The PDK used here is ASAP7 with modified .lib files: the timing, capacitance and power values were changed, while the .lef, .gds and wire RC files are unchanged. All results below are for the modified .lib, and differ from what the original PDK gives.

`config.mk`:
```
export PLATFORM = asap7
export DESIGN_NAME = cpx_rsp_stub
export DESIGN_NICKNAME = d
export VERILOG_FILES = /design/src/rtl/cpx_rsp_pkg.sv /design/src/rtl/cpx_rsp_fifo.sv /design/src/rtl/cpx_rsp_stub.sv
export SDC_FILE = /design/constraint.sdc
export NUM_CORES = 1
export LEC_CHECK = 0
export ABC_CLOCK_PERIOD_IN_PS = 1080
export BUFFER_PORTS_ARGS = -buffer_cell BUFx2_ASAP7_75t_R
export CAP_MARGIN = 30
export CORE_ASPECT_RATIO = 1.75
export CORE_UTILIZATION = 50
export CORNER = TC
export DETAILED_ROUTE_END_ITERATION = 8
export PLACE_DENSITY = 0.74
export SKIP_LAST_GASP = 1
export SLEW_MARGIN = 40
export SYNTH_ARGS = -nofsm -noshare
export SYNTH_HDL_FRONTEND = slang
export SYNTH_SLANG_ARGS = --single-unit
export TC_NLDM_LIB_FILES = /design/modified/asap7sc7p5t_AO_RVT_TT_nldm_211120.lib /design/modified/asap7sc7p5t_INVBUF_RVT_TT_nldm_220122.lib /design/modified/asap7sc7p5t_OA_RVT_TT_nldm_211120.lib /design/modified/asap7sc7p5t_SIMPLE_RVT_TT_nldm_211120.lib /design/modified/asap7sc7p5t_SEQ_RVT_TT_nldm_220123.lib
export TNS_END_PERCENT = 1
```
`constraint.sdc`:
```
# times in ps, capacitances in fF
create_clock -name clk -period 1080 [get_ports clk]
set_input_delay 108 -clock clk [delete_from_list [all_inputs] [get_ports clk]]
set_output_delay 108 -clock clk [all_outputs]
set_load 1 [all_outputs]
```
`src/rtl/cpx_rsp_pkg.sv`:
```
// cpx_rsp_pkg: PCX/CPX field positions, request/return codes, FSM states and FIFO entry for cpx_rsp_stub.
package cpx_rsp_pkg;
   localparam int PCX_VLD   = 123;
   localparam int PCX_RQ_HI = 122;
   localparam int PCX_RQ_LO = 118;
   localparam int PCX_NC    = 117;
   localparam int PCX_TH_HI = 113;
   localparam int PCX_TH_LO = 112;
   localparam int PCX_AD_HI = 103;
   localparam int PCX_AD_LO = 64;
   localparam int CPX_VLD   = 144;
   localparam int CPX_RT_HI = 143;
   localparam int CPX_RT_LO = 140;
   localparam int CPX_NC    = 136;
   localparam int CPX_TH_HI = 135;
   localparam int CPX_TH_LO = 134;
   localparam int CPX_SF    = 129;
   localparam logic [4:0] LOAD_RQ   = 5'b00000;
   localparam logic [4:0] IMISS_RQ  = 5'b10000;
   localparam logic [4:0] STORE_RQ  = 5'b00001;
   localparam logic [3:0] LOAD_RET  = 4'b0000;
   localparam logic [3:0] IFILL_RET = 4'b0001;
   localparam logic [3:0] ST_ACK    = 4'b0100;
   localparam logic [7:0] LFSR_SEED = 8'hA5;
   typedef enum logic [1:0] {IDLE, WAIT, SEND, SEND2} state_t;
   typedef struct packed {
      logic [4:0]  rqtyp;
      logic        nc;
      logic [1:0]  thread;
      logic [39:0] addr;
   } fifo_entry_t;
   function automatic logic rq_supported(input logic [4:0] rq);
      return (rq == LOAD_RQ) || (rq == IMISS_RQ) || (rq == STORE_RQ);
   endfunction
endpackage

```
`src/rtl/cpx_rsp_fifo.sv`:
```
// cpx_rsp_fifo: DEPTH-entry synchronous FIFO of decoded PCX requests; push and pop may coincide at any count.
module cpx_rsp_fifo
   import cpx_rsp_pkg::*;
#(
   parameter int DEPTH = 4
) (
   input  logic                   clk,
   input  logic                   rst,
   input  logic                   i_push,
   input  fifo_entry_t            i_data,
   input  logic                   i_pop,
   output fifo_entry_t            o_data,
   output logic [$clog2(DEPTH):0] o_count,
   output logic                   o_full,
   output logic                   o_empty
);
   localparam int AW = $clog2(DEPTH);
   fifo_entry_t    r_mem [DEPTH];
   logic [AW-1:0]  r_wp, r_rp;
   logic [AW:0]    r_count;
   logic           w_pop;
   assign w_pop   = i_pop && !o_empty;
   assign o_data  = r_mem[r_rp];
   assign o_count = r_count;
   assign o_full  = r_count == (AW+1)'(DEPTH);
   assign o_empty = r_count == '0;
   always_ff @(posedge clk) begin
      if (rst) begin
         r_wp    <= '0;
         r_rp    <= '0;
         r_count <= '0;
      end else begin
         if (i_push) r_wp <= r_wp + AW'(1);
         if (w_pop) r_rp <= r_rp + AW'(1);
         r_count <= r_count + (AW+1)'(i_push) - (AW+1)'(w_pop);
      end
   end
   always_ff @(posedge clk) begin
      if (i_push) r_mem[r_wp] <= i_data;
   end
   // The grant credit scheme in the top keeps a push from ever landing on a full FIFO.
   a_no_overflow: assert property (@(posedge clk) disable iff (rst) !(i_push && o_full && !i_pop));
endmodule

```
`src/rtl/cpx_rsp_stub.sv`:
```
// cpx_rsp_stub: grants PCX requests, queues supported packets and returns in-order CPX responses after LATENCY.
// Define CPX_RSP_JITTER_EN to add 0-3 cycles of LFSR-driven jitter to each response latency.
module cpx_rsp_stub
   import cpx_rsp_pkg::*;
#(
   parameter int PCX_W   = 124,
   parameter int CPX_W   = 145,
   parameter int DEPTH   = 4,
   parameter int LATENCY = 3
) (
   input  logic             clk,
   input  logic             rst,
   input  logic [4:0]       spc_pcx_req_pq,
   input  logic [PCX_W-1:0] spc_pcx_data_pa,
   output logic [4:0]       pcx_spc_grant_px,
   output logic [CPX_W-1:0] cpx_spc_data_cx,
   output logic             rsp_busy,
   output logic [7:0]       drop_cnt
);
   localparam int CW = $clog2(LATENCY + 4) + 1;
   state_t                 r_state, w_next;
   fifo_entry_t            w_entry, w_head, r_cur;
   logic [$clog2(DEPTH):0] w_count;
   logic [4:0]             r_grant;
   logic [CW-1:0]          r_cnt, w_load;
   logic [7:0]             r_drop;
   logic [CPX_W-1:0]       w_cpx;
   logic                   r_cap, w_vld, w_sup, w_push, w_pop, w_full, w_empty, w_room, w_send, w_unused;
   assign w_vld   = r_cap && spc_pcx_data_pa[PCX_VLD];
   assign w_entry = {spc_pcx_data_pa[PCX_RQ_HI:PCX_RQ_LO], spc_pcx_data_pa[PCX_NC],
                     spc_pcx_data_pa[PCX_TH_HI:PCX_TH_LO], spc_pcx_data_pa[PCX_AD_HI:PCX_AD_LO]};
   assign w_sup   = rq_supported(w_entry.rqtyp);
   assign w_push  = w_vld && w_sup;
   assign w_pop   = (r_state == IDLE) && !w_empty;
   // r_cap marks the data cycle of the last grant, whose packet is not yet counted in the FIFO.
   assign w_room  = (int'(w_count) + int'(r_cap)) < DEPTH;
   assign w_send  = (r_state == SEND) || (r_state == SEND2);
   assign w_unused = ^{spc_pcx_data_pa, w_full};
   cpx_rsp_fifo #(.DEPTH(DEPTH)) u_fifo (
      .clk     (clk),
      .rst     (rst),
      .i_push  (w_push),
      .i_data  (w_entry),
      .i_pop   (w_pop),
      .o_data  (w_head),
      .o_count (w_count),
      .o_full  (w_full),
      .o_empty (w_empty)
   );
   always_ff @(posedge clk) begin
      if (rst) begin
         r_grant <= '0;
         r_cap   <= 1'b0;
         r_drop  <= '0;
      end else begin
         r_grant <= (~|r_grant && w_room) ? spc_pcx_req_pq : '0;
         r_cap   <= |r_grant;
         r_drop  <= r_drop + 8'(w_vld && !w_sup && r_drop != 8'hFF);
      end
   end
`ifdef CPX_RSP_JITTER_EN
   logic [7:0] r_lfsr;
   always_ff @(posedge clk) begin
      r_lfsr <= rst ? LFSR_SEED : {r_lfsr[6:0], r_lfsr[7] ^ r_lfsr[5] ^ r_lfsr[4] ^ r_lfsr[3]};
   end
   assign w_load = CW'(LATENCY) + CW'(r_lfsr[1:0]);
`else
   assign w_load = CW'(LATENCY);
`endif
   always_comb begin
      w_next = r_state;
      case (r_state)
         IDLE:    w_next = w_empty ? IDLE : WAIT;
         WAIT:    w_next = (r_cnt == CW'(1)) ? SEND : WAIT;
         SEND:    w_next = (r_cur.rqtyp == IMISS_RQ) ? SEND2 : IDLE;
         default: w_next = IDLE;
      endcase
   end
   always_ff @(posedge clk) begin
      if (rst) begin
         r_state <= IDLE;
         r_cnt   <= '0;
         r_cur   <= '0;
      end else begin
         r_state <= w_next;
         if (w_pop) begin
            r_cur <= w_head;
            r_cnt <= w_load;
         end else if (r_state == WAIT) r_cnt <= r_cnt - CW'(1);
      end
   end
   always_comb begin
      w_cpx = '0;
      if (w_send) begin
         w_cpx[CPX_VLD] = 1'b1;
         w_cpx[CPX_RT_HI:CPX_RT_LO] = (r_cur.rqtyp == LOAD_RQ) ? LOAD_RET :
                                      (r_cur.rqtyp == STORE_RQ) ? ST_ACK : IFILL_RET;
         w_cpx[CPX_NC] = r_cur.nc;
         w_cpx[CPX_TH_HI:CPX_TH_LO] = r_cur.thread;
         w_cpx[CPX_SF] = r_state == SEND2;
         // IFILL halves cover the 32-byte line: base, then base+16 on the second beat.
         w_cpx[39:0] = (r_cur.rqtyp == LOAD_RQ) ? r_cur.addr :
                       (r_cur.rqtyp == IMISS_RQ) ? {r_cur.addr[39:5], r_state == SEND2, 4'h0} : 40'h0;
      end
   end
   assign pcx_spc_grant_px = r_grant;
   assign cpx_spc_data_cx  = w_cpx;
   assign rsp_busy         = !w_empty || (r_state != IDLE);
   assign drop_cnt         = r_drop;
endmodule
```
`asap7_excerpts/config.mk`:
```
# From asap7/config.mk (excerpt)
# The design's config.mk overrides what is set with ?=.
export DONT_USE_CELLS          = *x1p*_ASAP7* *xp*_ASAP7*
export DONT_USE_CELLS          += SDF* ICG*
export PLACE_DENSITY ?= 0.60
export MIN_ROUTING_LAYER       ?= M2
export MIN_CLK_ROUTING_LAYER   ?= M4
export MAX_ROUTING_LAYER       ?= M7
```
`asap7_excerpts/tech.lef`:
```
# From asap7/lef/asap7_tech_1x_201209.lef (excerpt)
LAYER M1
  TYPE ROUTING ;
  DIRECTION VERTICAL ;
  PITCH 0.036 ;
  WIDTH 0.018 ;
END M1
LAYER M2
  TYPE ROUTING ;
  DIRECTION HORIZONTAL ;
  WIDTH 0.018 ;
  PITCH 0.045 0.036 ;
END M2
LAYER M3
  TYPE ROUTING ;
  DIRECTION VERTICAL ;
  PITCH 0.036 ;
  WIDTH 0.018 ;
END M3
LAYER M4
  TYPE ROUTING ;
  DIRECTION HORIZONTAL ;
  PITCH 0.048 ;
  WIDTH 0.024 ;
END M4
LAYER M5
  TYPE ROUTING ;
  DIRECTION VERTICAL ;
  PITCH 0.048 ;
  WIDTH 0.024 ;
END M5
LAYER M6
  TYPE ROUTING ;
  DIRECTION HORIZONTAL ;
  PITCH 0.064 ;
  WIDTH 0.032 ;
END M6
LAYER M7
  TYPE ROUTING ;
  DIRECTION VERTICAL ;
  PITCH 0.064 ;
  WIDTH 0.032 ;
  TYPE ROUTING ;
  DIRECTION VERTICAL ;
END M7
# From asap7/lef/asap7sc7p5t_28_R_1x_220121a.lef (excerpt)
SITE asap7sc7p5t
  CLASS CORE ;
  SIZE 0.054 BY 0.270 ;
END asap7sc7p5t
```
`asap7_excerpts/setRC.tcl`:
```
# From asap7/setRC.tcl (excerpt)
# Resistance in kohm and capacitance in fF, per um of wire. Final timing uses extracted values instead.
set_layer_rc -layer M2 -resistance 4.62311E-02 -capacitance 1.84542E-01
set_layer_rc -layer M3 -resistance 3.63251E-02 -capacitance 1.53955E-01
set_layer_rc -layer M4 -resistance 2.03083E-02 -capacitance 1.89434E-01
set_layer_rc -layer M5 -resistance 1.93005E-02 -capacitance 1.71593E-01
set_layer_rc -layer M6 -resistance 1.18619E-02 -capacitance 1.76146E-01
set_layer_rc -layer M7 -resistance 1.25311E-02 -capacitance 1.47030E-01
set_wire_rc -signal -resistance 3.23151E-02 -capacitance 1.73323E-01
set_wire_rc -clock -resistance 5.13971E-02 -capacitance 1.44549E-01
```
`asap7_excerpts/modified/cells.lib`:
```
/* modified .lib (not the original values) */
/* An excerpt, not the whole library; the values are the modified ones that the flow read. It holds,
   for a selection of cell families, the type with the most instances after synthesis of run 1. Some
   cells of the worst setup path after layout of run 1 are included. Delay tables are given for some
   arcs of that path, cut to the rows and columns near its slews and loads. Where several tables fit
   an arc's edges, the slowest sets its delay; tables that set no delay on this path are left out.
   Further tables are examples, with their first few index points only. Units and nominal
   conditions, the same in each file, are given once. Other cells, attributes and tables are
   omitted. */
/* /design/modified/asap7sc7p5t_AO_RVT_TT_nldm_211120.lib (modified) */
library (asap7sc7p5t_AO_RVT_TT_nldm_211120) {
  delay_model : table_lookup;
  capacitive_load_unit (1,ff);
  leakage_power_unit : "1pW";
  time_unit : "1ps";
  voltage_unit : "1V";
  nom_voltage : 0.7;
  lu_table_template (delay_template_7x7_x1) {
    variable_1 : input_net_transition;
    variable_2 : total_output_net_capacitance;
  }
  cell (AO21x1_ASAP7_75t_R) {
    area : 0.08748;
    leakage_power () {
      value : 76.4398;
    }
    pin (Y) {
      direction : output;
      function : "(A1 * A2) + (B)";
      timing () {
        related_pin : "A1";
        timing_sense : positive_unate;
        timing_type : combinational;
        cell_rise (delay_template_7x7_x1) {
          index_1 ("5, 10, 20");
          index_2 ("0.72, 1.44");
          values ( \
            "15.9871, 19.1249", \
            "17.0494, 20.1857", \
            "19.0007, 22.1403" \
          );
        }
      }
    }
    pin (A1) {
      direction : input;
      capacitance : 0.522663;
    }
    pin (A2) {
      direction : input;
      capacitance : 0.535819;
    }
    pin (B) {
      direction : input;
      capacitance : 0.536493;
    }
  }
}
/* /design/modified/asap7sc7p5t_INVBUF_RVT_TT_nldm_220122.lib (modified) */
library (asap7sc7p5t_INVBUF_RVT_TT_nldm_211120) {
  lu_table_template (delay_template_7x7_x1) {
    variable_1 : input_net_transition;
    variable_2 : total_output_net_capacitance;
  }
  power_lut_template (power_template_7x7_x1) {
    variable_1 : input_transition_time;
    variable_2 : total_output_net_capacitance;
  }
  cell (BUFx2_ASAP7_75t_R) {
    area : 0.0729;
    leakage_power () {
      value : 53.2061;
    }
    pin (Y) {
      direction : output;
      function : "A";
      timing () {
        related_pin : "A";
        timing_sense : positive_unate;
        timing_type : combinational;
        cell_fall (delay_template_7x7_x1) {
          index_1 ("5, 10, 20");
          index_2 ("1.44, 2.88");
          values ( \
            "25.6719, 29.9096", \
            "28.0145, 32.2823", \
            "33.1297, 37.2785" \
          );
        }
      }
      internal_power () {
        related_pin : "A";
        rise_power (power_template_7x7_x1) {
          index_1 ("5, 10");
          index_2 ("1.44, 2.88, 5.76");
          values ( \
            "0.139034, 0.145683, 0.151687", \
            "0.136118, 0.142215, 0.149014" \
          );
        }
      }
    }
    pin (A) {
      direction : input;
      capacitance : 0.416738;
    }
  }
  cell (INVx1_ASAP7_75t_R) {
    area : 0.04374;
    leakage_power () {
      value : 21.9983;
    }
    pin (Y) {
      direction : output;
      function : "!A";
      timing () {
        related_pin : "A";
        timing_sense : negative_unate;
        timing_type : combinational;
        cell_fall (delay_template_7x7_x1) {
          index_1 ("40, 80, 160");
          index_2 ("0.72, 1.44, 2.88");
          values ( \
            "19.5054, 26.1992, 36.1373", \
            "25.5155, 34.8653, 48.799", \
            "33.1022, 45.9212, 65.2173" \
          );
        }
      }
    }
    pin (A) {
      direction : input;
      capacitance : 0.588932;
    }
  }
}
/* /design/modified/asap7sc7p5t_OA_RVT_TT_nldm_211120.lib (modified) */
library (asap7sc7p5t_OA_RVT_TT_nldm_211120) {
  lu_table_template (delay_template_7x7_x1) {
    variable_1 : input_net_transition;
    variable_2 : total_output_net_capacitance;
  }
  cell (OA211x2_ASAP7_75t_R) {
    area : 0.11664;
    pin (Y) {
      direction : output;
      function : "(A1 * B * C) + (A2 * B * C)";
      timing () {
        related_pin : "B";
        timing_sense : positive_unate;
        timing_type : combinational;
        when : "(A1 * A2 * C)";
        cell_fall (delay_template_7x7_x1) {
          index_1 ("20, 40, 80");
          index_2 ("1.44, 2.88");
          values ( \
            "59.401, 65.3553", \
            "70.6371, 76.5127", \
            "91.2532, 97.2918" \
          );
        }
      }
    }
    pin (A1) {
      direction : input;
      capacitance : 0.37095;
    }
    pin (A2) {
      direction : input;
      capacitance : 0.39285;
    }
    pin (B) {
      direction : input;
      capacitance : 0.299297;
    }
    pin (C) {
      direction : input;
      capacitance : 0.307385;
    }
  }
  cell (OA21x2_ASAP7_75t_R) {
    area : 0.10206;
    leakage_power () {
      value : 133.367;
    }
    pin (Y) {
      direction : output;
      function : "(A1 * B) + (A2 * B)";
    }
    pin (A1) {
      direction : input;
      capacitance : 0.42156;
    }
    pin (A2) {
      direction : input;
      capacitance : 0.444517;
    }
    pin (B) {
      direction : input;
      capacitance : 0.435217;
    }
  }
}
/* /design/modified/asap7sc7p5t_SIMPLE_RVT_TT_nldm_211120.lib (modified) */
library (asap7sc7p5t_SIMPLE_RVT_TT_nldm_211120) {
  lu_table_template (delay_template_7x7_x1) {
    variable_1 : input_net_transition;
    variable_2 : total_output_net_capacitance;
  }
  power_lut_template (power_template_7x7_x1) {
    variable_1 : input_transition_time;
    variable_2 : total_output_net_capacitance;
  }
  cell (AND2x2_ASAP7_75t_R) {
    area : 0.08748;
    leakage_power () {
      value : 91.3695;
    }
    pin (Y) {
      direction : output;
      function : "(A * B)";
      timing () {
        related_pin : "A";
        timing_sense : positive_unate;
        timing_type : combinational;
        cell_rise (delay_template_7x7_x1) {
          index_1 ("5, 10");
          index_2 ("1.44, 2.88");
          values ( \
            "17.8557, 21.1482", \
            "18.9687, 22.2513" \
          );
        }
      }
    }
    pin (A) {
      direction : input;
      capacitance : 0.420494;
    }
    pin (B) {
      direction : input;
      capacitance : 0.4579;
    }
  }
  cell (FAx1_ASAP7_75t_R) {
    area : 0.20412;
    leakage_power () {
      value : 78.5099;
    }
    pin (CON) {
      direction : output;
      function : "(!A * !B) + (!A * !CI) + (!B * !CI)";
      timing () {
        related_pin : "A";
        timing_sense : negative_unate;
        timing_type : combinational;
        cell_rise (delay_template_7x7_x1) {
          index_1 ("5, 10");
          index_2 ("0.72, 1.44, 2.88");
          values ( \
            "25.6467, 33.17, 48.1345", \
            "27.783, 35.3781, 50.3242" \
          );
        }
      }
    }
    pin (SN) {
      direction : output;
      function : "(A * B * !CI) + (A * !B * CI) + (!A * B * CI) + (!A * !B * !CI)";
    }
    pin (A) {
      direction : input;
      capacitance : 1.31541;
    }
    pin (B) {
      direction : input;
      capacitance : 1.43763;
    }
    pin (CI) {
      direction : input;
      capacitance : 1.07601;
    }
  }
  cell (NAND2x1_ASAP7_75t_R) {
    area : 0.08748;
    leakage_power () {
      value : 66.6019;
    }
    pin (Y) {
      direction : output;
      function : "(!A) + (!B)";
      timing () {
        related_pin : "A";
        timing_sense : negative_unate;
        timing_type : combinational;
        cell_rise (delay_template_7x7_x1) {
          index_1 ("5, 10, 20");
          index_2 ("0.72, 1.44");
          values ( \
            "10.3771, 13.3413", \
            "12.0925, 15.154", \
            "15.7507, 18.7545" \
          );
        }
      }
      internal_power () {
        related_pin : "B";
        rise_power (power_template_7x7_x1) {
          index_1 ("5, 10, 20");
          index_2 ("0.72, 1.44");
          values ( \
            "0.170628, 0.177415", \
            "0.163915, 0.169233", \
            "0.157274, 0.161321" \
          );
        }
      }
    }
    pin (A) {
      direction : input;
      capacitance : 0.792146;
    }
    pin (B) {
      direction : input;
      capacitance : 0.792265;
    }
  }
  cell (NOR2x1_ASAP7_75t_R) {
    area : 0.08748;
    leakage_power () {
      value : 60.7265;
    }
    pin (Y) {
      direction : output;
      function : "(!A * !B)";
      timing () {
        related_pin : "A";
        timing_sense : negative_unate;
        timing_type : combinational;
        cell_rise (delay_template_7x7_x1) {
          index_1 ("5, 10, 20");
          index_2 ("0.72, 1.44, 2.88");
          values ( \
            "13.3894, 17.437, 25.4109", \
            "15.5586, 19.6382, 27.6535", \
            "19.0027, 23.5422, 31.6005" \
          );
        }
      }
    }
    pin (A) {
      direction : input;
      capacitance : 0.931265;
    }
    pin (B) {
      direction : input;
      capacitance : 0.945977;
    }
  }
  cell (OR3x1_ASAP7_75t_R) {
    area : 0.08748;
    leakage_power () {
      value : 50.3811;
    }
    pin (Y) {
      direction : output;
      function : "(A) + (B) + (C)";
      timing () {
        related_pin : "A";
        timing_sense : positive_unate;
        timing_type : combinational;
        cell_rise (delay_template_7x7_x1) {
          index_1 ("80, 160, 320");
          index_2 ("11.52, 23.04, 46.08");
          values ( \
            "81.2776, 133.923, 239.14", \
            "88.5612, 141.348, 246.906", \
            "97.2174, 149.449, 254.947" \
          );
        }
      }
    }
    pin (A) {
      direction : input;
      capacitance : 0.396311;
    }
    pin (B) {
      direction : input;
      capacitance : 0.370552;
    }
    pin (C) {
      direction : input;
      capacitance : 0.370743;
    }
  }
  cell (TIELOx1_ASAP7_75t_R) {
    area : 0.04374;
    leakage_power () {
      value : 0.629124;
    }
    pin (L) {
      direction : output;
      function : "0";
    }
  }
  cell (XNOR2x2_ASAP7_75t_R) {
    area : 0.16038;
    leakage_power () {
      value : 87.5187;
    }
    pin (Y) {
      direction : output;
      function : "(A * B) + (!A * !B)";
      timing () {
        related_pin : "A";
        timing_sense : positive_unate;
        timing_type : combinational;
        when : "B";
        cell_rise (delay_template_7x7_x1) {
          index_1 ("5, 10, 20");
          index_2 ("1.44, 2.88, 5.76");
          values ( \
            "30.1645, 35.2553, 43.9976", \
            "31.755, 36.845, 45.5891", \
            "34.8517, 39.9249, 48.6365" \
          );
        }
      }
    }
    pin (A) {
      direction : input;
      capacitance : 0.807304;
    }
    pin (B) {
      direction : input;
      capacitance : 0.780489;
    }
  }
}
/* /design/modified/asap7sc7p5t_SEQ_RVT_TT_nldm_220123.lib (modified) */
library (asap7sc7p5t_SEQ_RVT_TT_nldm_220123) {
  lu_table_template (delay_template_7x7) {
    variable_1 : input_net_transition;
    variable_2 : total_output_net_capacitance;
  }
  power_lut_template (passive_power_template_7x1) {
    variable_1 : input_transition_time;
  }
  cell (DFFHQNx1_ASAP7_75t_R) {
    area : 0.2916;
    leakage_power () {
      value : 96.4895;
    }
    pin (QN) {
      direction : output;
      function : "IQN";
      timing () {
        related_pin : "CLK";
        timing_sense : non_unate;
        timing_type : rising_edge;
        cell_rise (delay_template_7x7) {
          index_1 ("20, 40");
          index_2 ("5.76, 11.52");
          values ( \
            "71.754, 93.4978", \
            "76.7261, 98.4823" \
          );
        }
      }
    }
    pin (CLK) {
      direction : input;
      capacitance : 0.379789;
      internal_power () {
        when : "(!D * !QN)";
        fall_power (passive_power_template_7x1) {
          index_1 ("5, 10");
          values ( \
            "0.602529, 0.598925" \
          );
        }
      }
    }
    pin (D) {
      direction : input;
      capacitance : 0.447058;
    }
    ff (IQN,IQNN) {
      clocked_on : "CLK";
      next_state : "!D";
    }
  }
}
```
# results with the modified .lib
Word level (Yosys, flattened, before mapping)
Memory sizes are Yosys's and may differ from the RTL's. A register that Yosys moved wholly into a read port is not among the register bits.
Index checks and enable logic that the tools add are counted.
Widths: inputs -> output; s select.
- memories kept: 1
- register bits after elaboration: 27
- RAM bits: 192
- muxes and demuxes: 16
- $add $sub $neg: 7
- equal/unequal tests: 9
- bitwise gates (word level): 1
- reduce and logical (&&, ||, !) cells: 23
- $lt $le $gt $ge: 1
- memory list (name ; words ; bits a word ; read ports ; clocked after memory_dff ; write ports ; line ; RTL):
    u_fifo.r_mem ; 4 ; 48 ; 1 ; 1 ; 1 ; cpx_rsp_fifo.sv:18 ; fifo_entry_t r_mem [DEPTH];
- operators by type and width (operator ; count):
    $mux 40 ; 3
    $eq 5x1->1 const B ; 2
    $eq 5x5->1 const B ; 2
    $logic_not 5->1 ; 2
    $mux 3 ; 3
    $add 8x1->8 ; 1
    $mux 2 ; 4
    $ne 8x8->1 const B ; 1
    $logic_and 1x1->1 ; 7
    $pmux 2 s3 ; 1
    $mux 5 ; 1
    $reduce_or 5->1 ; 1
    $add 2x1->2 const B ; 2
    $add 3x1->4 ; 1
    $eq 2x2->1 const B ; 2
    $eq 4x1->1 const B ; 1
    $logic_or 1x1->1 ; 4
    $lt 4x3->1 const B ; 1
    $mux 1 ; 4
    $reduce_bool 2->1 ; 2
    $reduce_or 2->1 ; 2
    $sub 4x1->4 const B ; 1
    $add 3x1->3 ; 1
    $logic_not 1->1 ; 3
    other kinds (5) ; 5

Depth between registers and ports, before layout
Gate-level depths: netlist of run 1.
- depth after elaboration: 7
- mapped depth: 9
- gate-level depth less buffers: 8

Hierarchy
Synthesis of run 1 repeated with hierarchy kept, for this count alone.
- cells, all modules: 1523
- area, all modules: 192.237 um^2
- modules (own cells, without submodules) (module ; area an instance (um^2) ; cells each ; times used):
    cpx_rsp_fifo ; 135.069 ; 1038 ; 1
    cpx_rsp_stub ; 57.168 ; 485 ; 1

Worst setup path before layout of run 1
Ideal clock, no wire load.
- kind: input to register
- from: input port spc_pcx_data_pa[118]
- to: register u_fifo.r_count[2] (netlist: u_fifo.o_count[2])
- stages: 9
- buffers on the path: 1
- slack: 657.7 ps
- data required time: 1065.8 ps
- arrival time: 408.1 ps
- setup time: 14.2 ps
- path through: AO211x2 > OR4x1 > BUFx6f > XNOR2x2 > NOR2x1 > FAx1 > XNOR2x2 > XNOR2x2 > AND2x2
- cells in the longest elaborated chain, start to end: 6
- ends and longest elaborated chain (element ; line ; RTL):
    start: declaration ; cpx_rsp_stub.sv:14 ; input logic [PCX_W-1:0] spc_pcx_data_pa,
    $eq 5x5->1 / $logic_not 5->1 (equally long branches) ; cpx_rsp_pkg.sv:33 ; return (rq == LOAD_RQ) || (rq == IMISS_RQ) || (rq == STORE_RQ);
    $logic_or 1x1->1 ; cpx_rsp_pkg.sv:33 ;
    $logic_or 1x1->1 * ; cpx_rsp_pkg.sv:33 ;
    $logic_and 1x1->1 * ; cpx_rsp_stub.sv:33 ; assign w_push = w_vld && w_sup;
    $add 3x1->3 * ; cpx_rsp_fifo.sv:35 ; r_count <= r_count + (AW+1)'(i_push) - (AW+1)'(w_pop);
    $sub 3x1->3 * ; cpx_rsp_fifo.sv:35 ;
    end signal: assignment ; cpx_rsp_fifo.sv:35 ;
    end: declaration ; cpx_rsp_fifo.sv:20 ; logic [AW:0] r_count;
Every way passes the cells marked *; elsewhere a longest branch is shown, timed or not.
A chain may end at the register's enable or synchronous reset.

Worst setup path after layout of run 1
- from: register r_state[1]
- to: output port cpx_spc_data_cx[4]
- cells in the longest elaborated chain, start to end: 4
- ends and longest elaborated chain (element ; line ; RTL):
    start: declaration ; cpx_rsp_stub.sv:21 ; state_t r_state, w_next;
    start signal: assignment ; cpx_rsp_stub.sv:85 ; r_state <= w_next;
    $eq 2x2->1 ; cpx_rsp_stub.sv:37, cpx_rsp_stub.sv:103 ;
    $mux 40 ; cpx_rsp_stub.sv:103 ; (r_cur.rqtyp == IMISS_RQ) ? {r_cur.addr[39:5], r_state == SEND2, 4'h0} : 40'h0;
    $mux 40 ; cpx_rsp_stub.sv:102 ; w_cpx[39:0] = (r_cur.rqtyp == LOAD_RQ) ? r_cur.addr :
    $mux 40 * ; cpx_rsp_stub.sv:94 ; if (w_send) begin
    end: declaration ; cpx_rsp_stub.sv:16 ; output logic [CPX_W-1:0] cpx_spc_data_cx,
Marks and branches as above.

Use of the excerpt's cells after synthesis of run 1
- cells by type (cell type ; count ; total area (um^2)):
    DFFHQNx1 ; 267 ; 77.857
    BUFx2 ; 239 ; 17.423
    NAND2x1 ; 182 ; 15.921
    NOR2x1 ; 174 ; 15.222
    INVx1 ; 134 ; 5.861
    OA21x2 ; 127 ; 12.962
    AO21x1 ; 127 ; 11.110
    OA211x2 ; 107 ; 12.480
    OR3x1 ; 38 ; 3.324
    AND2x2 ; 33 ; 2.887
    XNOR2x2 ; 10 ; 1.604
    FAx1 ; 1 ; 0.204
    TIELOx1 ; 1 ; 0.044
    types not in the excerpt (14) ; 128 ; 17.365
    total ; 1568 ; 194.264

Cell delays on the worst setup path of the routed design of run 1
Loads are pin plus wire capacitance. Wire resistance can move a delay away from a plain table lookup.
- kind: register to output
- clock arrival at the launching flip-flop: 114.3 ps
- arcs (cell type ; pins ; edge in and out ; wire delay to the input (ps) ; input slew (ps) ; load (fF) ; arc delay (ps) ; output arrival (ps)):
    DFFHQNx1 ; CLK->QN ; rise->rise ; 0.0 ; 20.1 ; 10.54 ; 88.5 ; 202.8
    OR3x1 ; A->Y ; rise->rise ; 2.4 ; 98.4 ; 12.42 ; 84.6 ; 289.8
    BUFx3 ; A->Y ; rise->rise ; 0.9 ; 138.2 ; 32.98 ; 110.1 ; 400.8
    INVx1 ; A->Y ; rise->fall ; 5.5 ; 154.0 ; 0.38 ; 26.6 ; 432.9
    OA211x2 ; B->Y ; fall->fall ; 0.0 ; 36.4 ; 0.51 ; 64.8 ; 497.8
    BUFx2 ; A->Y ; fall->fall ; 0.0 ; 18.2 ; 2.09 ; 34.0 ; 531.8
- arrival time: 532.2 ps
- data required time: 972.0 ps
- slack: 439.8 ps

# results with the modified .lib
==> flow_summary_export.csv, run 1 <==
group,metric,value,unit
setup_path,path_cells,"OR3x1 > BUFx3 > INVx1 > OA211x2 > BUFx2",
synthesis,synth_comb_area_leader,"simple AND/OR/NAND/NOR gates",
placed_design,gp_congestion,0.5374,
floorplanning,die_y,28.08,µm
cts,clk_latency,115,ps
detailed_routing,vias,11310,
synthesis,synthAdderAreaFrac,0.1051,%
sta,max-slew-margin-rel,43.22,%
pwr,power.leakage,97.01,nW
detailed_routing,dr.pass1.iters,4,
pwr,vdd_drop_max,2.170,mV
floorplanning,io_pins,290,
sta,hold_violations,0,
sta,fin_skew,8.547,ps
detailed_routing,wl,3414,µm
synthesis,synth_simple_gate_area_share,20.22,%
sta,fin_crit,640.2,ps
cts,cts_buffers,16,
placed_design,port_buffers,116,
setup_path,worstSetupStartpointType,"flip-flop",
setup_path,cpPeakStageDelay,110,ps
synthesis,synth_most_common_cell,"DFFHQNx1",
floorplanning,die_x,16.90,µm
grt,grt_max_degree,73,
setup_path,reg2reg_depth,4,
sta,tns,0,ps
floorplanning,initial_utilization,50.47,%
setup_path,cp_max_fo,28,
synthesis,synth_area_leaders,"DFFHQNx1 40%, BUFx2 9.0%, NAND2x1 8.2%",
pwr,power.density,5062,nW/µm²
synthesis,async_flop_share,0,%
sta,setup_violations,0,
cts,cts_buffer_depth,3,
final_layout,num_antenna_cells,0,
floorplanning,core,384.9,µm²
grt,grt_overflow,0,
sta,period_share,59.28,%
setup_path,reg2reg_setup_slack,615,ps
synthesis,synth-seq-cells,267,
setup_path,arrival,532,ps
cts,clk_pin_slew,20,ps
setup_path,worstSetupPathType,"flip-flop to primary output",
floorplanning,die_area,474.5,µm²
detailed_routing,drt_iter0_markers,172,
synthesis,syn_area_per_cell,0.1239,µm²
cts,h-tree-depth,1,
sta,maxSlewViolCount,0,
cts,cts_sinks,267,
synthesis,syn_area,194.3,µm²
final_layout,layout-drive-gt1-share,30.41,%
synthesis,synth_common_cells,"267 x DFFHQNx1, 239 x BUFx2, 182 x NAND2x1",
detailed_routing,postRouteAntennaNets,0,
cts,clockRootBuffer,"BUFx8",
synthesis,yosysUniqueCellTypes,27,
setup_path,endpoint_kind,"primary output",
detailed_routing,wl_per_cell,2.014,µm
synthesis,synthCells,1568,
synthesis,yosys.area.top_type,"DFFHQNx1",
min_path,min_path_type,"input pin to flip-flop",
pwr,p_total,976.8,µW
sta,fmax,1.562,GHz
placed_design,hpwl,2154,µm
sta,rsz0062_at_grt,"false",
final_layout,nets,1625,
synthesis,yosys_warnings,1,
run_status,status,"completed",
final_layout,syn2layout_area_growth,-0.6682,%
cts,cts-resized-gates,0,
cts,cts_tree,"done",
setup_path,endpoint,"cpx_spc_data_cx[4]",
grt,grt_pass1_wl,5310,µm
setup_path,slowest_stage,"BUFx3",
synthesis,synth_top_area_share,40.08,%
floorplanning,row_count,96,
synthesis,yosys_most_used_dff,"DFFHQNx1",
flow_run,drv_cap,0,
detailed_routing,drc,0,
final_layout,n_fill_cell,1929,
setup_path,critPathRequiredTime,972,ps
synthesis,seq_area_frac_synth,40.08,%
grt,grtUsageTotal,8.487,%
detailed_routing,viasPerCell,6.670,
grt,grt_pass1_vias,10570,
synthesis,synth_compound_area_share,19.69,%
synthesis,yosys.area_share.xor_xnor,0.9081,%
final_layout,finish.utilization,50.13,%
setup_path,reg2reg_from,"u_fifo.r_rp[1]$_SDFFE_PP0P_",
setup_path,startpoint,"r_state[1]$_SDFF_PP0_",
cts,post-cts-setup-buffers,0,
sta,hold_slack,17.94,ps
sta,tightest_slew,181.7,ps
cts,cts_hold_buffers,0,
setup_path,timing.rr.end,"r_cur[43]$_SDFFE_PP0P_",
metal layers:
metal	vias up	part of all wire [%]	wire, µm	GRT usage (%)
M1	4545	-	-	-
M2	6145	39	1333	18.99
M3	547	48	1634	17.65
M4	69	10	340	2.510
M5	0	3.1	106	2.171
M6	0	0	0	0
M7	-	0	0	0
critical path: cells and delay by family, from the launching register on:
kind                   cells  cell delay (ps)
DFF                        1               89
and+or+nand+nor            1               85
AOI/OAI and AO/OA          1               65
buffers and inverters      3              171
cell type report:
type,instances,area [µm²],area share (%)
Multi-Input combinational cell,831,79.49,41.19
Sequential cell,267,77.89,40.36
Timing Repair Buffer,145,13.71,7.102
Inverter,134,5.934,3.075
Tap cell,192,5.599,2.901
Clock buffer,20,5.278,2.735
Tie cell,98,4.287,2.221
Clock inverter,8,0.7873,0.4080
where the power goes:
part | internal [mW] | total (mW) | switching, mW
sequential | 0.413 | 0.463 | 0.0499
combinational | 0.199 | 0.343 | 0.145
clock | 0.0829 | 0.170 | 0.0871
kinds of logic (layout without fill, tap and decap cells):
family / after synthesis / after routing
and+or+nand+nor: 446 / 446
other: 1 / 98
xor gates and xnor gates: 11 / 11
AOI/OAI and AO/OA: 373 / 373
buffers and inverters: 469 / 307
DFF: 267 / 267
adders and majority gates: 1 / 1
cell usage in the layout, fill, tap and decap left out, drive strengths merged:
| master | netlist | final |
|---|---|---|
| AND3 | 8 | 8 |
| TIELO | 1 | 98 |
| INV | 134 | 141 |
| XOR2 | 1 | 1 |
| AND5 | 3 | 3 |
| BUF | 335 | 165 |
| NOR2 | 174 | 174 |
| AOI211 | 3 | 3 |
| OR2 | 1 | 1 |
| XNOR2 | 10 | 10 |
| CKINVDC | 0 | 1 |
| AO21 | 127 | 127 |
| NOR3 | 1 | 1 |
| OR5 | 1 | 1 |
| DFFHQN | 267 | 267 |
| AO211 | 1 | 1 |
| AND2 | 33 | 33 |
| OA21 | 127 | 127 |
| NAND2 | 182 | 182 |
| FA | 1 | 1 |
| OR4 | 1 | 1 |
| OA211 | 107 | 107 |
| AOI21 | 8 | 8 |
| AND4 | 4 | 4 |
| OR3 | 38 | 38 |
worst min-delay path by stage:
stage,depth (start not counted),end,from,slack (ps)
6_report,2,pcx_spc_grant_px[2]$_SDFF_PP0_,spc_pcx_req_pq[2],18
5_1_grt,2,pcx_spc_grant_px[0]$_SDFF_PP0_,spc_pcx_req_pq[0],9
4_1_cts,2,pcx_spc_grant_px[2]$_SDFF_PP0_,spc_pcx_req_pq[2],12
3_5_place_dp,1,drop_cnt[2]$_SDFF_PP0_,drop_cnt[2]$_SDFF_PP0_,55
3_3_place_gp,1,drop_cnt[2]$_SDFF_PP0_,drop_cnt[2]$_SDFF_PP0_,55
2_1_floorplan,1,drop_cnt[2]$_SDFF_PP0_,drop_cnt[2]$_SDFF_PP0_,53
through the flow:
stage               setup slack, ps  cells  area, µm²
detailed placement            558.7   1657      183.9
global route                  415.9   1695      193.0
global placement              536.5   1650      182.7
finish                        439.8   1695      193.0
floorplan                     657.7   1665      198.5
CTS                           432.9   1685      189.9
sequential cells by signal (all words and copies together), names as in the netlist:
name / cells
u_fifo.r_mem: 192
r_cur: 48
drop_cnt: 8
pcx_spc_grant_px: 5
r_cnt: 4
u_fifo.o_count: 3
r_state: 2
u_fifo.r_rp: 2
u_fifo.r_wp: 2
r_cap: 1
(Power assumes the default switching activity.)
==> inputs of run 2 (changes only) <==
--- a/config.mk
+++ b/config.mk
@@ -5,7 +5,8 @@
 export SDC_FILE = /design/constraint.sdc
 export NUM_CORES = 1
 export LEC_CHECK = 0
-export ABC_CLOCK_PERIOD_IN_PS = 1080
+export ABC_AREA = 1
+export ABC_CLOCK_PERIOD_IN_PS = 645
 export BUFFER_PORTS_ARGS = -buffer_cell BUFx2_ASAP7_75t_R
 export CAP_MARGIN = 30
 export CORE_ASPECT_RATIO = 1.75
==> constraint.sdc (replaced) <==
# times in ps, capacitances in fF
create_clock -name clk -period 645 [get_ports clk]
set_input_delay 64.5 -clock clk [delete_from_list [all_inputs] [get_ports clk]]
set_output_delay 64.5 -clock clk [all_outputs]
set_load 1 [all_outputs]
# results with the modified .lib
==> run 2 against run 1 <==
Net effect:
- worst hold slack got worse by 16 ps
- power rose by 56%
- worst setup slack got worse by 260 ps
- largest cell class unchanged
- highest routed layer unchanged
==> flow_summary_export.csv, run 2 <==
group,metric,value,unit
run_status,status,"completed",
setup_path,path_cells,"INVx1 > NAND2x1 > BUFx6f > BUFx3 > NOR2x1 > BUFx2",
grt,grt_max_degree,65,
min_path,hold_path_depth,4,
detailed_routing,drt_iter0_markers,250,
pwr,vdd_drop_max,3.242,mV
grt,grtUsageTotal,9.972,%
setup_path,cpPeakStageDelay,88,ps
detailed_routing,viasPerCell,6.727,
final_layout,final_cell_mix,"266 x DFFHQNx1, 235 x NAND2x1, 185 x AO21x1",
sta,fmax,2.131,GHz
synthesis,yosysUniqueCellTypes,31,
floorplanning,core,384.9,µm²
synthesis,yosys_warnings,1,
pwr,p_total,1.527,mW
setup_path,critPathRequiredTime,581,ps
synthesis,synth_top_area_share,40.17,%
placed_design,gp_congestion,0.5461,
final_layout,fin_area,208.0,µm²
setup_path,worstSetupPathType,"flip-flop to primary output",
synthesis,seq_area_frac_synth,40.17,%
sta,tightest_slew,187.8,ps
flow_run,drv_cap,0,
cts,cts_buffer_depth,3,
final_layout,layout-drive-gt1-share,22.60,%
sta,hold_violations,0,
floorplanning,die_area,473.4,µm²
final_layout,finish.utilization,54.04,%
sta,fin_crit,469.3,ps
grt,grt_pass1_wl,6154,µm
sta,hold_slack,1.479,ps
floorplanning,row_count,96,
detailed_routing,postRouteAntennaNets,0,
min_path,hold_start,"spc_pcx_data_pa[67]",
placed_design,dpl.cell_count,1792,
sta,setup_ws,175.7,ps
floorplanning,die_y,28.04,µm
setup_path,slowest_stage,"DFFHQNx1",
min_path,hold_end,"u_fifo.r_mem[3][3]$_DFFE_PP_",
final_layout,fin_cells,1851,
synthesis,yosys_most_used_dff,"DFFHQNx1",
setup_path,reg2reg_from,"r_cap$_SDFF_PP0_",
detailed_routing,wl_per_cell,2.157,µm
setup_path,endpoint_kind,"primary output",
cts,cts_sinks,267,
sta,max-slew-margin-rel,41.33,%
sta,setup_violations,0,
synthesis,synth_most_common_cell,"DFFHQNx1",
min_path,min_path_type,"input pin to flip-flop",
sta,maxSlewViolCount,0,
synthesis,synth_common_cells,"267 x DFFHQNx1, 235 x NAND2x1, 185 x AO21x1",
synthesis,yosys.area.top_type,"DFFHQNx1",
sta,tns,0,ps
floorplanning,initial_utilization,50.35,%
cts,cts_tree,"done",
cts,h-tree-depth,1,
detailed_routing,wl,3993,µm
placed_design,port_buffers,116,
grt,global_route.usage.m2,22.02,%
cts,clockRootBuffer,"BUFx8",
floorplanning,io_pins,290,
cts,cts_buffers,16,
sta,fin_skew,9.084,ps
final_layout,top_register,"u_fifo.r_mem",
floorplanning,die_x,16.88,µm
final_layout,num_antenna_cells,0,
detailed_routing,dr.pass1.iters,3,
grt,grt_busiest_layer,"M2",
synthesis,synthCells,1563,
detailed_routing,drc,0,
placed_design,place_area,198.8,µm²
final_layout,layout_commonest_cell,"DFFHQNx1",
grt,m4_usage,2.341,%
final_layout,syn2layout_area_growth,7.336,%
placed_design,post-place-ws,149.1,ps
synthesis,synth-seq-cells,267,
final_layout,largest_register_ffs,192,
synthesis,syn_area_per_cell,0.1240,µm²
grt,grt_use_m3,21.88,%
final_layout,nets,1782,
setup_path,reg2reg_setup_slack,187,ps
synthesis,async_flop_share,0,%
cts,post-cts-setup-buffers,0,
setup_path,worstSetupStartpointType,"flip-flop",
grt,grt_pass1_vias,11970,
setup_path,arrival,405,ps
pwr,power.density,7340,nW/µm²
detailed_routing,vias,12450,
synthesis,syn_area,193.8,µm²
sta,rsz0062_at_grt,"false",
cts,clk_pin_slew,24,ps
sta,period_share,72.76,%
grt,grt_overflow,0,
setup_path,reg2reg_depth,9,
pwr,power.leakage,104.1,nW
setup_path,cp_max_fo,10,
placed_design,hpwl,2598,µm
final_layout,n_fill_cell,2015,
cts,clk_latency,117,ps
setup_path,timing.rr.end,"u_fifo.r_mem[0][11]$_DFFE_PP_",
synthesis,synth_area_leaders,"DFFHQNx1 40%, NAND2x1 11%, AO21x1 8.4%",
==> run 2: changes by cell type after synthesis, sizes merged, moves of 74 or more <==
cell | previous run | this run
OA211 | 107 | 0
NOR2 | 174 | 68
AOI21 | 8 | 124
BUF | 335 | 203
OA21 | 127 | 24
AO21 | 127 | 201
AND3 | 8 | 151
==> run 2: kinds of logic after synthesis <==
kind of cell             share of synthesized area, %
adder cells (fa/ha/maj)                        0.1053
buffers and inverters                           12.36
AO/OA/AOI/OAI                                   19.67
AND/OR/NAND/NOR                                 27.51
flip-flops                                      40.17
other                                         0.02257
XOR/XNOR                                       0.1655
==> run 2: layer usage <==
layer  vias to the layer above  routed length (µm)
M5                           0                  83
M4                          64                 394
M3                         692                2051
M2                        6714                1463
M6                           0                   0
M7                           -                   0
M1                        4981                   -
==> run 2: repair_timing <==
action	CTS	global route
resized for setup	0	0
hold endpoints to repair	67	3
hold buffers	26	2
==> run 2: area by class of cell <==
cell class                      count  area, µm²  share of cell area (%)
Clock inverter                      5     0.5832                  0.2804
Inverter                          137      6.109                   2.937
Sequential cell                   267      77.89                   37.44
Tap cell                          192      5.599                   2.692
Multi-Input combinational cell    955      91.94                   44.20
Timing Repair Buffer              175      16.05                   7.717
Tie cell                           98      4.287                   2.061
Clock buffer                       22      5.555                   2.670
==> run 2: where the power goes <==
| part | internal [mW] | switching [mW] |
|---|---|---|
| combinational | 0.246 | 0.255 |
| sequential | 0.668 | 0.0666 |
| clock | 0.143 | 0.148 |
==> run 2: worst max-delay path by stage <==
stage / to / cells after the start / slack [ps] / startpoint
after global routing: cpx_spc_data_cx[10] / 6 / 159 / r_state[1]$_SDFF_PP0_
final: cpx_spc_data_cx[10] / 6 / 176 / r_state[1]$_SDFF_PP0_
after floorplan: u_fifo.o_count[2]$_SDFF_PP0_ / 12 / 283 / spc_pcx_data_pa[119]
after CTS: cpx_spc_data_cx[5] / 6 / 172 / r_state[1]$_SDFF_PP0_
after global placement: u_fifo.r_mem[1][14]$_DFFE_PP_ / 8 / 191 / spc_pcx_data_pa[119]
after detailed placement: u_fifo.r_mem[0][11]$_DFFE_PP_ / 10 / 149 / spc_pcx_data_pa[119]
==> run 2: worst max-delay path: cells and delay by family (launching register included) <==
family,cells,cell delay [ps]
buffers and inverters,4,148
flip-flops,1,88
AND/OR/NAND/NOR,2,49
==> inputs of run 3 (changes only) <==
--- a/config.mk
+++ b/config.mk
@@ -6,7 +6,7 @@
 export NUM_CORES = 1
 export LEC_CHECK = 0
 export ABC_AREA = 1
-export ABC_CLOCK_PERIOD_IN_PS = 645
+export ABC_CLOCK_PERIOD_IN_PS = 490
 export BUFFER_PORTS_ARGS = -buffer_cell BUFx2_ASAP7_75t_R
 export CAP_MARGIN = 30
 export CORE_ASPECT_RATIO = 1.75
==> constraint.sdc (replaced) <==
# times in ps, capacitances in fF
create_clock -name clk -period 490 [get_ports clk]
set_input_delay 49 -clock clk [delete_from_list [all_inputs] [get_ports clk]]
set_output_delay 49 -clock clk [all_outputs]
set_load 1 [all_outputs]
# results with the modified .lib
==> run 3 against run 2 <==
Net effect:
- cell count rose by 3.1%
- highest routed layer unchanged
- sequential share of layout area fell by 0.40 points
- count of clock-buffer cells in the layout fell by 4
- largest power group unchanged
- worst hold slack improved by 4.8 ps
- sequential power rose by 30%
- clock power rose by 29%
- via count rose by 2.4%
==> flow_summary_export.csv, run 3 (same netlist as run 2, synthesis figures left out) <==
group,metric,value,unit
sta,maxSlewViolCount,0,
setup_path,crit_top_cell,"BUFx6f",
detailed_routing,vias,12750,
detailed_routing,wl,4024,µm
sta,hold_violations,0,
final_layout,multiInputGateArea,92.00,µm²
grt,grt_pass1_vias,12290,
flow_run,drv_cap,0,
final_layout,layout-drive-gt1-share,25.28,%
run_status,status,"completed",
sta,max-slew-margin-rel,46.26,%
final_layout,nets,1840,
sta,tightest_slew,172.0,ps
setup_path,endpoint_kind,"primary output",
detailed_routing,wl_per_cell,2.108,µm
grt,grt_overflow,0,
final_layout,n_fill_cell,2061,
floorplanning,die_x,16.88,µm
pwr,power.density,9486,nW/µm²
placed_design,port_buffers,116,
detailed_routing,dr.pass1.iters,4,
setup_path,slowest_stage,"DFFHQNx1",
setup_path,critPathTopFamily,"simple AND/OR/NAND/NOR gates",
sta,setup_violations,0,
sta,fin_skew,8.948,ps
min_path,min_path_type,"input pin to flip-flop",
cts,post-cts-setup-buffers,0,
sta,rsz0062_at_grt,"false",
cts,cts_buffer_depth,3,
cts,clk_latency,116,ps
final_layout,top_register,"u_fifo.r_mem",
setup_path,cp_max_fo,14,
setup_path,timing.rr.end,"r_cur[1]$_SDFFE_PP0P_",
detailed_routing,postRouteAntennaNets,0,
setup_path,path_cells,"AND3x1 > AND2x2 > NAND2x2 > BUFx6f > BUFx6f > NOR2x1 > BUFx2",
setup_path,reg2reg_depth,6,
floorplanning,row_count,96,
sta,tns,0,ps
final_layout,largest_register_ffs,192,
min_path,hold_end,"u_fifo.r_wp[0]$_SDFFE_PP0P_",
final_layout,finish.utilization,54.63,%
cts,cts_tree,"done",
pwr,vdd_drop_max,4.080,mV
setup_path,cpPeakStageDelay,53,ps
setup_path,worstSetupStartpointType,"flip-flop",
cts,cts_sinks,267,
final_layout,syn2layout_area_growth,8.509,%
floorplanning,initial_utilization,50.35,%
min_path,hold_start,"spc_pcx_data_pa[123]",
floorplanning,core,384.9,µm²
sta,setup_ws,35.96,ps
setup_path,crit_buf_inv,3,
cts,clockRootBuffer,"BUFx8",
sta,period_share,92.66,%
placed_design,hpwl,2520,µm
detailed_routing,drt_iter0_markers,180,
setup_path,critPathRequiredTime,441,ps
grt,grt_max_degree,51,
floorplanning,die_y,28.04,µm
setup_path,reg2reg_setup_slack,91,ps
detailed_routing,drc,0,
setup_path,worstSetupPathType,"flip-flop to primary output",
floorplanning,io_pins,290,
grt,grtUsageTotal,10.08,%
setup_path,reg2reg_from,"u_fifo.r_rp[1]$_SDFFE_PP0P_",
cts,clk_pin_slew,21,ps
final_layout,layout_commonest_cell,"DFFHQNx1",
placed_design,post-place-ws,100.4,ps
cts,h-tree-depth,1,
min_path,hold_path_depth,5,
detailed_routing,viasPerCell,6.678,
grt,grt_pass1_wl,6231,µm
sta,fin_crit,454.0,ps
final_layout,num_antenna_cells,0,
pwr,power.leakage,103.8,nW
final_layout,final_cell_mix,"266 x DFFHQNx1, 234 x NAND2x1, 204 x BUFx2",
placed_design,gp_congestion,0.5392,
setup_path,arrival,405,ps
cts,cts_buffers,16,
floorplanning,die_area,473.4,µm²
sta,fmax,2.202,GHz
final_layout,seqCellArea,77.89,µm²
-- run 3: changes by cell type in the layout (fill, tap and decap cells not counted), sizes merged --
cell / previous run / this run
BUF: 197 / 251
INV: 141 / 146
CKINVDC: 1 / 0
-- run 3: repair_timing --
action,CTS,global route
hold endpoints to repair,185,2
setup endpoints to repair,0,6
resized for setup,0,1
hold buffers,88,1
-- run 3: through the flow --
stage | hold WS (ps) | instances | cell area (µm²) | power [mW]
2_1_floorplan | 42.74 | 1660 | 198.0 | 1.556
3_3_place_gp | 43.73 | 1787 | 196.4 | 1.621
3_5_place_dp | 44.27 | 1791 | 197.4 | 1.635
4_1_cts | 0.3439 | 1906 | 209.6 | 1.999
5_1_grt | 3.038 | 1909 | 210.3 | 2.057
6_report | 6.324 | 1909 | 210.3 | 1.995
-- run 3: area by class of cell --
type	instances	area share (%)
Clock inverter	9	0.3051
Multi-Input combinational cell	955	43.75
Clock buffer	18	2.441
Tap cell	192	2.662
Sequential cell	267	37.04
Inverter	137	2.905
Timing Repair Buffer	233	8.861
Tie cell	98	2.038
-- run 3: power by group --
group	total, mW	internal, mW	switching [mW]
logic	0.661	0.315	0.346
registers	0.959	0.879	0.0797
clock network	0.375	0.180	0.195
-- run 3: worst max-delay path by stage --
stage / endpoint / cells past startpoint / from / slack, ps
after CTS: cpx_spc_data_cx[35] / 7 / r_cur[45]$_SDFFE_PP0P_ / 6
after global routing: cpx_spc_data_cx[27] / 7 / r_cur[45]$_SDFFE_PP0P_ / 10
after floorplan: u_fifo.o_count[2]$_SDFF_PP0_ / 10 / r_state[1]$_SDFF_PP0_ / 137
after global placement: cpx_spc_data_cx[13] / 6 / r_cur[45]$_SDFFE_PP0P_ / 97
final: cpx_spc_data_cx[27] / 7 / r_cur[45]$_SDFFE_PP0P_ / 36
after detailed placement: r_cur[1]$_SDFFE_PP0P_ / 6 / u_fifo.r_rp[1]$_SDFFE_PP0P_ / 100
-- run 3: tightest hold or removal path: cells and delay by family --
family | cells | cell delay (ps)
and+or+nand+nor | 2 | 40
buffers and inverters | 1 | 21
AOI/OAI and AO/OA | 2 | 26
-- run 3: routing by layer --
layer,share of wire [%],wire length [µm],track usage [%]
M2,36,1432,21.84
M3,52,2100,22.72
M4,10,417,2.208
M5,1.8,74,1.720
M6,0,0,0
M7,0,0,0
